$ cat src/rtl/enemy_wave_grid.sv
// ROWS x COLS enemy formation: marches sideways, drops and reverses at the edges, kill-on-hit.
// Optional WAVE_SPEEDUP_EN shortens the march period as the formation thins out.
module enemy_wave_grid #(
    parameter int          COLS    = 4,
    parameter int          ROWS    = 2,
    parameter int          SPR_W   = 16,
    parameter int          SPR_H   = 16,
    parameter int          GAP_X   = 8,
    parameter int          GAP_Y   = 8,
    parameter int          START_X = 64,
    parameter int          START_Y = 40,
    parameter int          X_MIN   = 0,
    parameter int          X_MAX   = 639,
    parameter int          STEP_X  = 4,
    parameter int          DROP_Y  = 8,
    parameter int          Y_LIMIT = 400,
    parameter logic [7:0]  COLOR   = 8'hE0
) (
    input  logic                 clk,
    input  logic                 rst,
    input  logic                 pix_en,
    input  logic                 pause,
    input  logic                 game_start_on,
    input  logic                 game_over_on,
    input  logic                 hit_w_enemy,
    input  logic [9:0]           x,
    input  logic [9:0]           y,
    input  logic [23:0]          wave_speed,
    output logic                 is_active,
    output logic                 e_w_on,
    output logic [7:0]           rgb,
    output logic [ROWS*COLS-1:0] alive_mask,
    output logic                 kill_pulse,
    output logic                 wave_cleared,
    output logic                 reached_bottom
);
    localparam int N       = ROWS * COLS;
    localparam int FW      = COLS * SPR_W + (COLS - 1) * GAP_X;
    localparam int FH      = ROWS * SPR_H + (ROWS - 1) * GAP_Y;
    localparam int PITCH_X = SPR_W + GAP_X;
    localparam int PITCH_Y = SPR_H + GAP_Y;

    localparam logic [1:0] S_IDLE    = 2'd0;
    localparam logic [1:0] S_MARCH   = 2'd1;
    localparam logic [1:0] S_CLEARED = 2'd2;
    localparam logic [1:0] S_LANDED  = 2'd3;

    logic [1:0]   r_state;
    logic [10:0]  r_wave_x;
    logic [10:0]  r_wave_y;
    logic         r_dir_left;
    logic [23:0]  r_cnt;
    logic [N-1:0] r_alive;
    logic         r_kill_pulse;
    logic         r_cleared;

    logic [10:0]     w_px;
    logic [10:0]     w_py;
    logic [COLS-1:0] w_col_hit;
    logic [ROWS-1:0] w_row_hit;
    logic [N-1:0]    w_hit_vec;
    logic [N-1:0]    w_alive_next;
    logic            w_visible;
    logic            w_kill;
    logic            w_clear_now;
    logic [23:0]     w_speed_sel;
    logic [23:0]     w_period;
    logic            w_step;
    logic            w_drop;
    logic [10:0]     w_y_drop;
    logic            w_land;

    assign w_px = {1'b0, x};
    assign w_py = {1'b0, y};

    // Sprite decode: a pixel is inside column c / row r only over the sprite body, never the gap.
    always_comb begin
        w_col_hit = '0;
        w_row_hit = '0;
        w_hit_vec = '0;
        for (int c = 0; c < COLS; c++) begin
            w_col_hit[c] = (w_px >= r_wave_x + 11'(c * PITCH_X)) &&
                           (w_px <  r_wave_x + 11'(c * PITCH_X + SPR_W));
        end
        for (int r = 0; r < ROWS; r++) begin
            w_row_hit[r] = (w_py >= r_wave_y + 11'(r * PITCH_Y)) &&
                           (w_py <  r_wave_y + 11'(r * PITCH_Y + SPR_H));
        end
        for (int r = 0; r < ROWS; r++) begin
            for (int c = 0; c < COLS; c++) begin
                w_hit_vec[r*COLS+c] = w_row_hit[r] & w_col_hit[c] & r_alive[r*COLS+c];
            end
        end
    end

    assign w_visible    = (r_state == S_MARCH) || (r_state == S_LANDED);
    assign e_w_on       = w_visible && (|w_hit_vec);
    assign rgb          = e_w_on ? COLOR : 8'h00;
    assign w_kill       = (r_state == S_MARCH) && !pause && pix_en && hit_w_enemy && e_w_on;
    assign w_alive_next = r_alive & ~w_hit_vec;
    assign w_clear_now  = w_kill && (w_alive_next == '0);

`ifdef WAVE_SPEEDUP_EN
    int w_alive_cnt;
    always_comb begin
        w_alive_cnt = 0;
        for (int i = 0; i < N; i++) begin
            w_alive_cnt = w_alive_cnt + int'(r_alive[i]);
        end
        if (w_alive_cnt == 1)
            w_speed_sel = wave_speed >> 2;
        else if (w_alive_cnt <= N / 2)
            w_speed_sel = wave_speed >> 1;
        else
            w_speed_sel = wave_speed;
    end
`else
    assign w_speed_sel = wave_speed;
`endif

    assign w_period = (w_speed_sel == 24'd0) ? 24'd1 : w_speed_sel;
    assign w_step   = r_cnt >= (w_period - 24'd1);

    // Edge tests use the whole formation footprint, independent of which columns survive.
    assign w_drop   = r_dir_left ? (r_wave_x < 11'(X_MIN + STEP_X))
                                 : ((r_wave_x + 11'(STEP_X + FW - 1)) > 11'(X_MAX));
    assign w_y_drop = r_wave_y + 11'(DROP_Y);
    assign w_land   = (w_y_drop + 11'(FH - 1)) >= 11'(Y_LIMIT);

    always_ff @(posedge clk or posedge rst) begin
        if (rst) begin
            r_state      <= S_IDLE;
            r_wave_x     <= 11'(START_X);
            r_wave_y     <= 11'(START_Y);
            r_dir_left   <= 1'b0;
            r_cnt        <= 24'd0;
            r_alive      <= '0;
            r_kill_pulse <= 1'b0;
            r_cleared    <= 1'b0;
        end else begin
            r_kill_pulse <= 1'b0;
            r_cleared    <= 1'b0;
            if (game_start_on) begin
                r_state    <= S_MARCH;
                r_wave_x   <= 11'(START_X);
                r_wave_y   <= 11'(START_Y);
                r_dir_left <= 1'b0;
                r_cnt      <= 24'd0;
                r_alive    <= '1;
            end else if (game_over_on) begin
                r_state <= S_IDLE;
            end else if ((r_state == S_MARCH) && !pause) begin
                if (w_kill) begin
                    r_alive      <= w_alive_next;
                    r_kill_pulse <= 1'b1;
                    if (w_clear_now) begin
                        r_cleared <= 1'b1;
                        r_state   <= S_CLEARED;
                    end
                end
                if (w_step) begin
                    r_cnt <= 24'd0;
                    if (w_drop) begin
                        r_wave_y   <= w_y_drop;
                        r_dir_left <= ~r_dir_left;
                        if (w_land && !w_clear_now)
                            r_state <= S_LANDED;
                    end else if (r_dir_left) begin
                        r_wave_x <= r_wave_x - 11'(STEP_X);
                    end else begin
                        r_wave_x <= r_wave_x + 11'(STEP_X);
                    end
                end else begin
                    r_cnt <= r_cnt + 24'd1;
                end
            end
        end
    end

    assign is_active      = (r_state == S_MARCH);
    assign reached_bottom = (r_state == S_LANDED);
    assign alive_mask     = r_alive;
    assign kill_pulse     = r_kill_pulse;
    assign wave_cleared   = r_cleared;

endmodule

$ cat config.mk
export PLATFORM = ihp-sg13g2
export DESIGN_NAME = enemy_wave_grid
export DESIGN_NICKNAME = d
export VERILOG_FILES = /design/src/rtl/enemy_wave_grid.sv
export SDC_FILE = /design/constraint.sdc
export NUM_CORES = 1
export LEC_CHECK = 0
export ABC_AREA = 0
export BUFFER_PORTS_ARGS = -buffer_cell sg13g2_buf_1
export CELL_PAD_IN_SITES_DETAIL_PLACEMENT = 0
export CELL_PAD_IN_SITES_GLOBAL_PLACEMENT = 1
export CORE_UTILIZATION = 35
export CTS_BUF_LIST = sg13g2_buf_8
export CTS_CLUSTER_SIZE = 4
export DETAILED_ROUTE_END_ITERATION = 12
export GPL_TIMING_DRIVEN = 0
export PLACE_DENSITY = 0.68
export SLEW_MARGIN = 20
export SYNTH_ARGS = -nofsm -noshare
export SYNTH_HDL_FRONTEND = slang
export SYNTH_SLANG_ARGS = --single-unit
$ cat constraint.sdc
create_clock -name clk -period 6.25 [get_ports clk]
set_clock_uncertainty 0.2 [all_clocks]
set_input_delay 0.625 -clock clk [delete_from_list [all_inputs] [get_ports clk]]
set_output_delay 0.625 -clock clk [all_outputs]
set_load 0.02 [all_outputs]
==> flow_summary.toml, run 1 <==
[global_route]
grt_pass1_vias = 8157
grt_pass1_wl_mm = 52.4
grt_antenna_before_repair = 0
grt_max_degree = 9
grt-ovfl-total = 0
grt_use_total = 0.0856

[yosys]
ys_top_cells_by_area = "dfrbpq_1 21%, o21ai_1 8.8%, nor2_1 6.9%"
yosysTopAreaCell = "dfrbpq_1"
ys_seq_area_frac = 0.208
syn_inst = 1121
ys_ff_latch = 54
synth_cell_types = 36
synth_warnings = 1
synth_top_flop_cell = "dfrbpq_1"
syn_area_per_cell_sq_um = 11.4
netlist.area_leader.share = 0.208
synth_commonest_cells = "124 x o21ai_1, 122 x nor2_1, 98 x buf_1, 95 x a21oi_1, 86 x nand2_1"
yosysMostFrequentCell = "o21ai_1"
syn_area_sq_mm = 0.0127

[cts]
hold_buffers = 0
cts.sinks = 54
clockBufferDepth = 2
h-tree-depth = 3
cts_resized = 0
clockRootBuffer = "buf_8"
cts_buffers = 9
cts_setup_buffers = 0
path_clk_slew_ps = 30
insertion_delay_ps = 180
cts_tree = "built"

[sta]
fin_setup_tns_ps = 0
finalSetupViolCount = 0
clock.fmax_mhz = 254
period_share = 0.630
hold_viol = 0
slew_violations = 0
drv_fanout = 0
period_needed_ps = 3940
slew_headroom = 0.829
worst_pin_slew_ps = 429
setup_ws_ps = 2310
grt_setup_unrepaired = "false"

[power_and_ir_drop]
power_frac_comb = 0.135
p_leak_uw = 1.40
seq_power_share = 0.603
powerDensity_mw_per_mm2 = 55.4
internal_power_uw = 604
ir_worst_vdd_mv = 1.23
switching_power_uw = 158
switching_share = 0.207
clkPwrFrac = 0.262
report.power.total_uw = 764

[cells_and_area]
syn_to_final_growth_pct = 8.24
multiInputGateArea_sq_mm = 0.00883
seq_area_sq_mm = 0.00265
final_layout_size_suffix_gt1_frac = 0.0273
n_fill_cell = 2480
fin_nets = 1297
final_area_sq_mm = 0.0138
finish.utilization = 0.384
n_antenna_cell = 0

[placement]
gp_congestion = 0.496
placed_area_sq_mm = 0.0136
hpwl_mm = 27.2
pre_cts_ws_ps = 2220
io_buffers = 44

[floorplanning]
die_h_um = 226
nWellTaps = 0
dieArea_sq_mm = 0.0510
core_area_sq_mm = 0.0359
io_pins = 72
initial_core_util = 0.355
die_w_um = 226
core.rowCount = 50

[detailed_routing]
drtPass1Iterations = 7
vias_per_cell = 6.73
wl_metal2_mm = 16.5
vias = 8384
drtAntennaViolNets = 0
wl_metal4_mm = 1.71
post-route-drc-count = 0
drtIter0Drc = 577
wl_per_cell_um = 26.8
drt-total-wl_mm = 33.4
wl_metal3_mm = 15.2

[hold_path]
hold_class = "reg -> reg"

[worst_setup_path]
end_kind = "output port"
worstPathArrival_ps = 3110
cp-start-kind = "flip-flop"
worst-setup-path-type = "reg -> out"
cp.required_ps = 5420
cp_max_fo = 8

[status]
outcome = "finished, final reports clean"

[job]
drv_cap = 0
[cell usage in the layout (no fill, tap or decap), types with 2 or more instances in the layout]
| cell type | instances |
|---|---|
| or2_1 | 21 |
| nand2_1 | 86 |
| or3_1 | 13 |
| nor4_1 | 24 |
| nand2_2 | 2 |
| o21ai_1 | 124 |
| buf_4 | 4 |
| a21o_1 | 23 |
| nand4_1 | 34 |
| nand3b_1 | 9 |
| nand3_1 | 52 |
| a22oi_1 | 26 |
| mux2_1 | 13 |
| nor4_2 | 2 |
| dfrbpq_1 | 54 |
| and2_1 | 28 |
| buf_1 | 208 |
| nor3_1 | 43 |
| xnor2_1 | 30 |
| tielo | 5 |
| buf_8 | 15 |
| nand2b_1 | 38 |
| or4_1 | 9 |
| nor2b_1 | 26 |
| a221oi_1 | 37 |
| nor2_2 | 2 |
| a21oi_1 | 95 |
| and3_1 | 18 |
| nor2_1 | 122 |
| inv_1 | 56 |
| nor3_2 | 2 |
| xor2_1 | 14 |
| and4_1 | 4 |
| buf_2 | 5 |
[sequential cells by signal, summed over array words and instances, names as in the netlist]
register      flops
r_cnt            24
r_wave_x          9
alive_mask        8
r_wave_y          8
r_state           2
kill_pulse        1
r_dir_left        1
wave_cleared      1
[worst paths after layout]
kind | from | to | slack, ps | cells after the start
worst min-delay path | alive_mask[5] | alive_mask[5] | 130 | 2
max in group asynchronous | rst | r_wave_x[6] | 4550 | 5
worst min register to register | alive_mask[5] | alive_mask[5] | 130 | 2
worst max-delay path | r_wave_x[4] | rgb[7] | 2310 | 18
min in group asynchronous | rst | r_wave_y[5] | 660 | 3
worst max register to register | r_wave_x[4] | wave_cleared | 3200 | 16
[worst max-delay path, cell delays in order, from the launching register on]
cell,delay (ps)
dfrbpq_1,160
buf_1,100
buf_1,90
buf_1,150
buf_1,120
buf_1,160
nor2_1,350
or2_1,190
xnor2_1,100
nand2_1,110
nand4_1,80
nand4_1,310
and3_1,180
inv_1,50
nor2_1,50
nor4_1,380
nor2_1,150
buf_1,90
buf_1,110
[layer usage]
| metal | part of all wire | vias to the layer above | track usage |
|---|---|---|---|
| Metal5 | 0.00027 | - | 0 |
| Metal4 | 0.051 | 2 | 0.000344 |
| Metal3 | 0.46 | 291 | 0.140 |
| Metal2 | 0.49 | 3864 | 0.209 |
| Metal1 | - | 4227 | - |
[power groups by stage]
| stage | Sequential [uW] | Clock [uW] | Combinational [uW] |
|---|---|---|---|
| 2_1_floorplan | 466 | 0 | 68.2 |
| 3_3_place_gp | 467 | 0 | 96.2 |
| 3_5_place_dp | 466 | 0 | 102 |
| 4_1_cts | 461 | 207 | 102 |
| 5_1_grt | 460 | 218 | 114 |
| 6_report | 461 | 200 | 103 |
[cells by family (layout without fill, tap and decap cells)]
kind of cell,after synthesis,in the layout,share of synthesized area
AOI/OAI and AO/OA,306,306,0.244
other,1,5,0.000570
and+or+nand+nor,535,535,0.380
muxes,13,13,0.0185
DFF,54,54,0.208
xor gates and xnor gates,44,44,0.0501
buffers and inverters,168,289,0.0987
[cell type report]
type,count,share of cell area
sequential,54,0.192
timing repair buffer,110,0.0579
tie,5,0.00263
clock inverter,2,0.000789
buffer,113,0.0693
clock buffer,9,0.0154
multi-input combinational,898,0.640
inverter,55,0.0218
[per-stage QoR]
step	hold WS (ps)	cells
finish	133	1246
global route	166	1246
CTS	140	1246
detailed placement	128	1235
global placement	133	1169
floorplan	105	1125
No activity file was read; power rests on OpenSTA's default activity.
==> run 2, diff against run 1 <==
PLACE_DENSITY = 0.7   (was 0.68)
clock period = 3.54 ns   (was 6.25 ns; I/O delays follow)
==> run 2 against run 1 <==
Effect of this change: register-to-register slack got worse by 2600 ps; first-iteration DRC count rose by 9.4%; final cell count rose by 0.40%; critical endpoint is now r_cnt[18].
==> flow_summary.toml, run 2 (same netlist as run 1, synthesis figures left out) <==
[status]
outcome = "finished, final reports clean"

[detailed_routing]
wl_per_cell_um = 26.8
drtIter0Drc = 631
vias_per_cell = 6.67
drtAntennaViolNets = 0
drt-total-wl_mm = 33.5
drtPass1Iterations = 4
post-route-drc-count = 0
vias = 8350

[floorplanning]
die_h_um = 226
die_w_um = 226
nWellTaps = 0
dieArea_sq_mm = 0.0510
core_area_sq_mm = 0.0359
io_pins = 72
initial_core_util = 0.355
core.rowCount = 50

[placement]
io_buffers = 44
gp_congestion = 0.500
hpwl_mm = 27.4
pre_cts_ws_ps = -286

[job]
drv_cap = 0

[global_route]
grt_max_degree = 9
grt_pass1_wl_mm = 52.6
grt_antenna_before_repair = 0
grt-ovfl-total = 0
grt_use_total = 0.0855
grt_pass1_vias = 8155

[cts]
clockBufferDepth = 2
path_clk_slew_ps = 30
insertion_delay_ps = 180
clockRootBuffer = "buf_8"
cts_buffers = 9
h-tree-depth = 3
cts_tree = "built"
cts.sinks = 54
hold_buffers = 0

[sta]
hold_viol = 0
period_needed_ps = 3270
clock.fmax_mhz = 306
worst_pin_slew_ps = 426
period_share = 0.923
finalSetupViolCount = 0
slew_violations = 0
slew_headroom = 0.830
setup_ws_ps = 274
grt_setup_unrepaired = "false"
drv_fanout = 0

[cells_and_area]
largestRegisters = "r_cnt (24), r_wave_x (9)"
regMostFlops = "r_cnt"
final_common_cell = "buf_1"
syn_to_final_growth_pct = 8.87
final_layout_size_suffix_gt1_frac = 0.0336
final_cell_mix = "209 x buf_1, 124 x o21ai_1, 121 x nor2_1"
finish.utilization = 0.386
fin_nets = 1302
n_antenna_cell = 0
largest_reg_flops = 24

[worst_setup_path]
cp-start-kind = "input port"
slowest_delay_ps = 220
worst-setup-path-type = "in -> reg"
path_cells = "buf_8, buf_1, nor4_2, and4_1, buf_2, buf_1, nand4_1, o21ai_1, mux2_1, a221oi_1, buf_2, nand3_1, a221oi_1, nor2_2, o21ai_1, buf_2, buf_8, buf_1, nor2_1"
worstPathArrival_ps = 3120
slowest_stage = "nor4_2"
cp_max_fo = 8
end_kind = "flip-flop"
cp.required_ps = 3390

[hold_path]
hold_class = "reg -> reg"

[power_and_ir_drop]
powerDensity_mw_per_mm2 = 96.6
ir_worst_vdd_mv = 2.22
p_leak_uw = 1.40
-- run 2: layout make-up --
class	count	area, sq um
tie	5	36.3
sequential	54	2650
clock buffer	9	212
fill	2474	22100
inverter	55	301
clock inverter	2	10.9
multi-input combinational	898	8860
buffer	113	956
timing repair buffer	115	847
-- run 2: what timing repair did --
action	4_1_cts	5_1_grt
setup endpoints to repair	20	33
gates resized for setup	2	3
pin swaps	1	3
setup buffers	2	3
-- run 2: layer usage --
metal	routed length (um)	vias up	share of wire	GRT usage
Metal1	-	4238	-	-
Metal2	17300	3905	0.51	0.213
Metal3	15000	205	0.45	0.136
Metal4	1280	2	0.038	0.000774
Metal5	22	-	0.00066	0
-- run 2: worst max-delay path: cells and delay by family --
family                 cells  cell delay, ps
AND/OR/NAND/NOR            6             940
buffers and inverters      8             970
AO/OA/AOI/OAI              4             630
multiplexers               1             210
-- run 2: worst paths after layout --
path | from | endpoint | slack [ps] | cells past startpoint
worst max register to register | r_wave_x[4] | r_wave_y[5] | 630 | 15
worst max-delay path | wave_speed[10] | r_cnt[18] | 270 | 19
min in group asynchronous | rst | r_wave_y[6] | 470 | 3
worst min register to register | alive_mask[4] | alive_mask[4] | 130 | 2
max in group asynchronous | rst | r_dir_left | 2090 | 5
worst min-delay path | alive_mask[4] | alive_mask[4] | 130 | 2
-- run 2: power by group --
group	switching [uW]	internal (uW)
Clock	152	189
Combinational	118	65.5
Sequential	0.816	813
Total	271	1070
-- run 2: through the flow --
| stage | hold WS (ps) | instances | area [sq um] | TNS [ps] | total power, uW |
|---|---|---|---|---|---|
| final | 130 | 1251 | 13900 | 0 | 1340 |
| after CTS | 131 | 1248 | 13800 | 0 | 1350 |
| after floorplan | 105 | 1125 | 12800 | 0 | 943 |
| after detailed placement | 120 | 1235 | 13600 | -5000 | 1000 |
| after global placement | 126 | 1169 | 13100 | 0 | 993 |
| after global routing | 161 | 1251 | 13900 | 0 | 1390 |
==> run 3, diff against run 2 <==
CTS_BUF_LIST = sg13g2_buf_16   (was sg13g2_buf_8)
PLACE_DENSITY = unset   (was 0.7)
PLACE_DENSITY_LB_ADDON = 0.25   (was unset)
REMOVE_ABC_BUFFERS = 1   (was unset)
==> run 3 against run 2 <==
Effect of this change: combinational power fell by 7%; flip-flop and latch count unchanged; largest power group unchanged; non-clock buffer count down 64.
==> flow_summary.toml, run 3 (same netlist as run 1, synthesis figures left out) <==
[power_and_ir_drop]
ir_worst_vdd_mv = 2.97
p_leak_uw = 1.43
powerDensity_mw_per_mm2 = 115

[hold_path]
hold_class = "reg -> reg"
whs_path_depth = 2

[cells_and_area]
regMostFlops = "r_cnt"
largestRegisters = "r_cnt (24), r_wave_x (9)"
fin_nets = 1238
final_area_sq_mm = 0.0135
final_layout_size_suffix_gt1_frac = 0.0244
syn_to_final_growth_pct = 5.67
largest_reg_flops = 24
final_common_cell = "buf_1"
n_antenna_cell = 0
final_cell_mix = "157 x buf_1, 124 x o21ai_1, 122 x nor2_1"

[worst_setup_path]
reg2regPathDepth = 15
rrSetupSlack_ps = 700
cp_max_fo = 8
worstPathArrival_ps = 3140
end_kind = "flip-flop"
cp-start-kind = "input port"
cp.required_ps = 3380
worst-setup-path-type = "in -> reg"

[cts]
hold_buffers = 0
insertion_delay_ps = 170
h-tree-depth = 3
cts.sinks = 54
cts_tree = "built"
clockRootBuffer = "buf_16"
cts_buffers = 9
clockBufferDepth = 2
path_clk_slew_ps = 20

[sta]
grt_setup_unrepaired = "false"
worst_pin_slew_ps = 417
finalSetupViolCount = 0
setup_ws_ps = 245
slew_headroom = 0.834
clock.fmax_mhz = 304
slew_violations = 0
period_share = 0.931
period_needed_ps = 3290
drv_fanout = 0
hold_viol = 0
hold_ws_ps = 134

[floorplanning]
core_area_sq_mm = 0.0359
nWellTaps = 0
io_pins = 72
initial_core_util = 0.355
core.rowCount = 50
die_h_um = 226
die_w_um = 226
dieArea_sq_mm = 0.0510

[detailed_routing]
drt-total-wl_mm = 31.7
vias_per_cell = 6.79
drtIter0Drc = 428
wl_per_cell_um = 26.7
vias = 8064
drtAntennaViolNets = 0
post-route-drc-count = 0
drtPass1Iterations = 5

[global_route]
grt_max_degree = 9
grt-ovfl-total = 0
grt_antenna_before_repair = 0
grt_pass1_wl_mm = 50.5
grt_pass1_vias = 8066
grt_use_total = 0.0815

[placement]
gp_congestion = 0.492
pre_cts_ws_ps = -204
hpwl_mm = 25.5
io_buffers = 61
placed_area_sq_mm = 0.0129

[job]
drv_cap = 0

[status]
outcome = "finished, final reports clean"
[run 3: power by group]
group	total, uW	switching [uW]	internal, uW
sequential	817	1.94	815
clock	554	182	371
combinational	171	114	57.7
[run 3: through the flow]
stage	power (uW)	setup TNS (ps)	util	std cells
2_1_floorplan	916	0	-	1012
3_3_place_gp	983	-22560	0.341	1073
3_5_place_dp	992	-3660	0.360	1168
4_1_cts	1550	0	0.373	1181
5_1_grt	1590	0	0.375	1187
6_report	1540	0	0.375	1187
[run 3: critical path: stages]
cell      delay [ps]
buf_1            100
nor4_1           320
and4_1           240
buf_1            180
nand4_1          190
o21ai_1          220
mux2_1           210
a221oi_1         290
nand3_1          140
a221oi_1         170
nor2_2           170
o21ai_1          120
buf_1            150
buf_1            200
nor2_1            70
[run 3: final cells by class]
cell class                 instances  area (sq um)
clock buffer                       9           408
clock inverter                     2          10.9
fill                            2472         22500
inverter                          55           301
multi-input combinational        898          8860
sequential                        54          2650
tie                                5          36.3
timing repair buffer             164          1200
[run 3: worst paths after layout]
check | start | end
setup reg to reg | r_wave_x[3] | r_wave_y[10]
setup / recovery | wave_speed[1] | r_cnt[5]
max in group asynchronous | rst | alive_mask[5]
hold / removal | r_state[0] | r_state[0]
hold reg to reg | r_state[0] | r_state[0]
min in group asynchronous | rst | r_cnt[9]
[run 3: repair_timing]
| item | in CTS | in global routing |
|---|---|---|
| setup buffers | 2 | 6 |
| pin swaps | 1 | 3 |
| resized for setup | 0 | 7 |
| setup endpoints to repair | 8 | 32 |
[run 3: layer usage]
layer | wire length, um | track usage
Metal4 | 968 | 0
Metal2 | 15800 | 0.194
Metal3 | 14900 | 0.138
Metal5 | 17 | 0
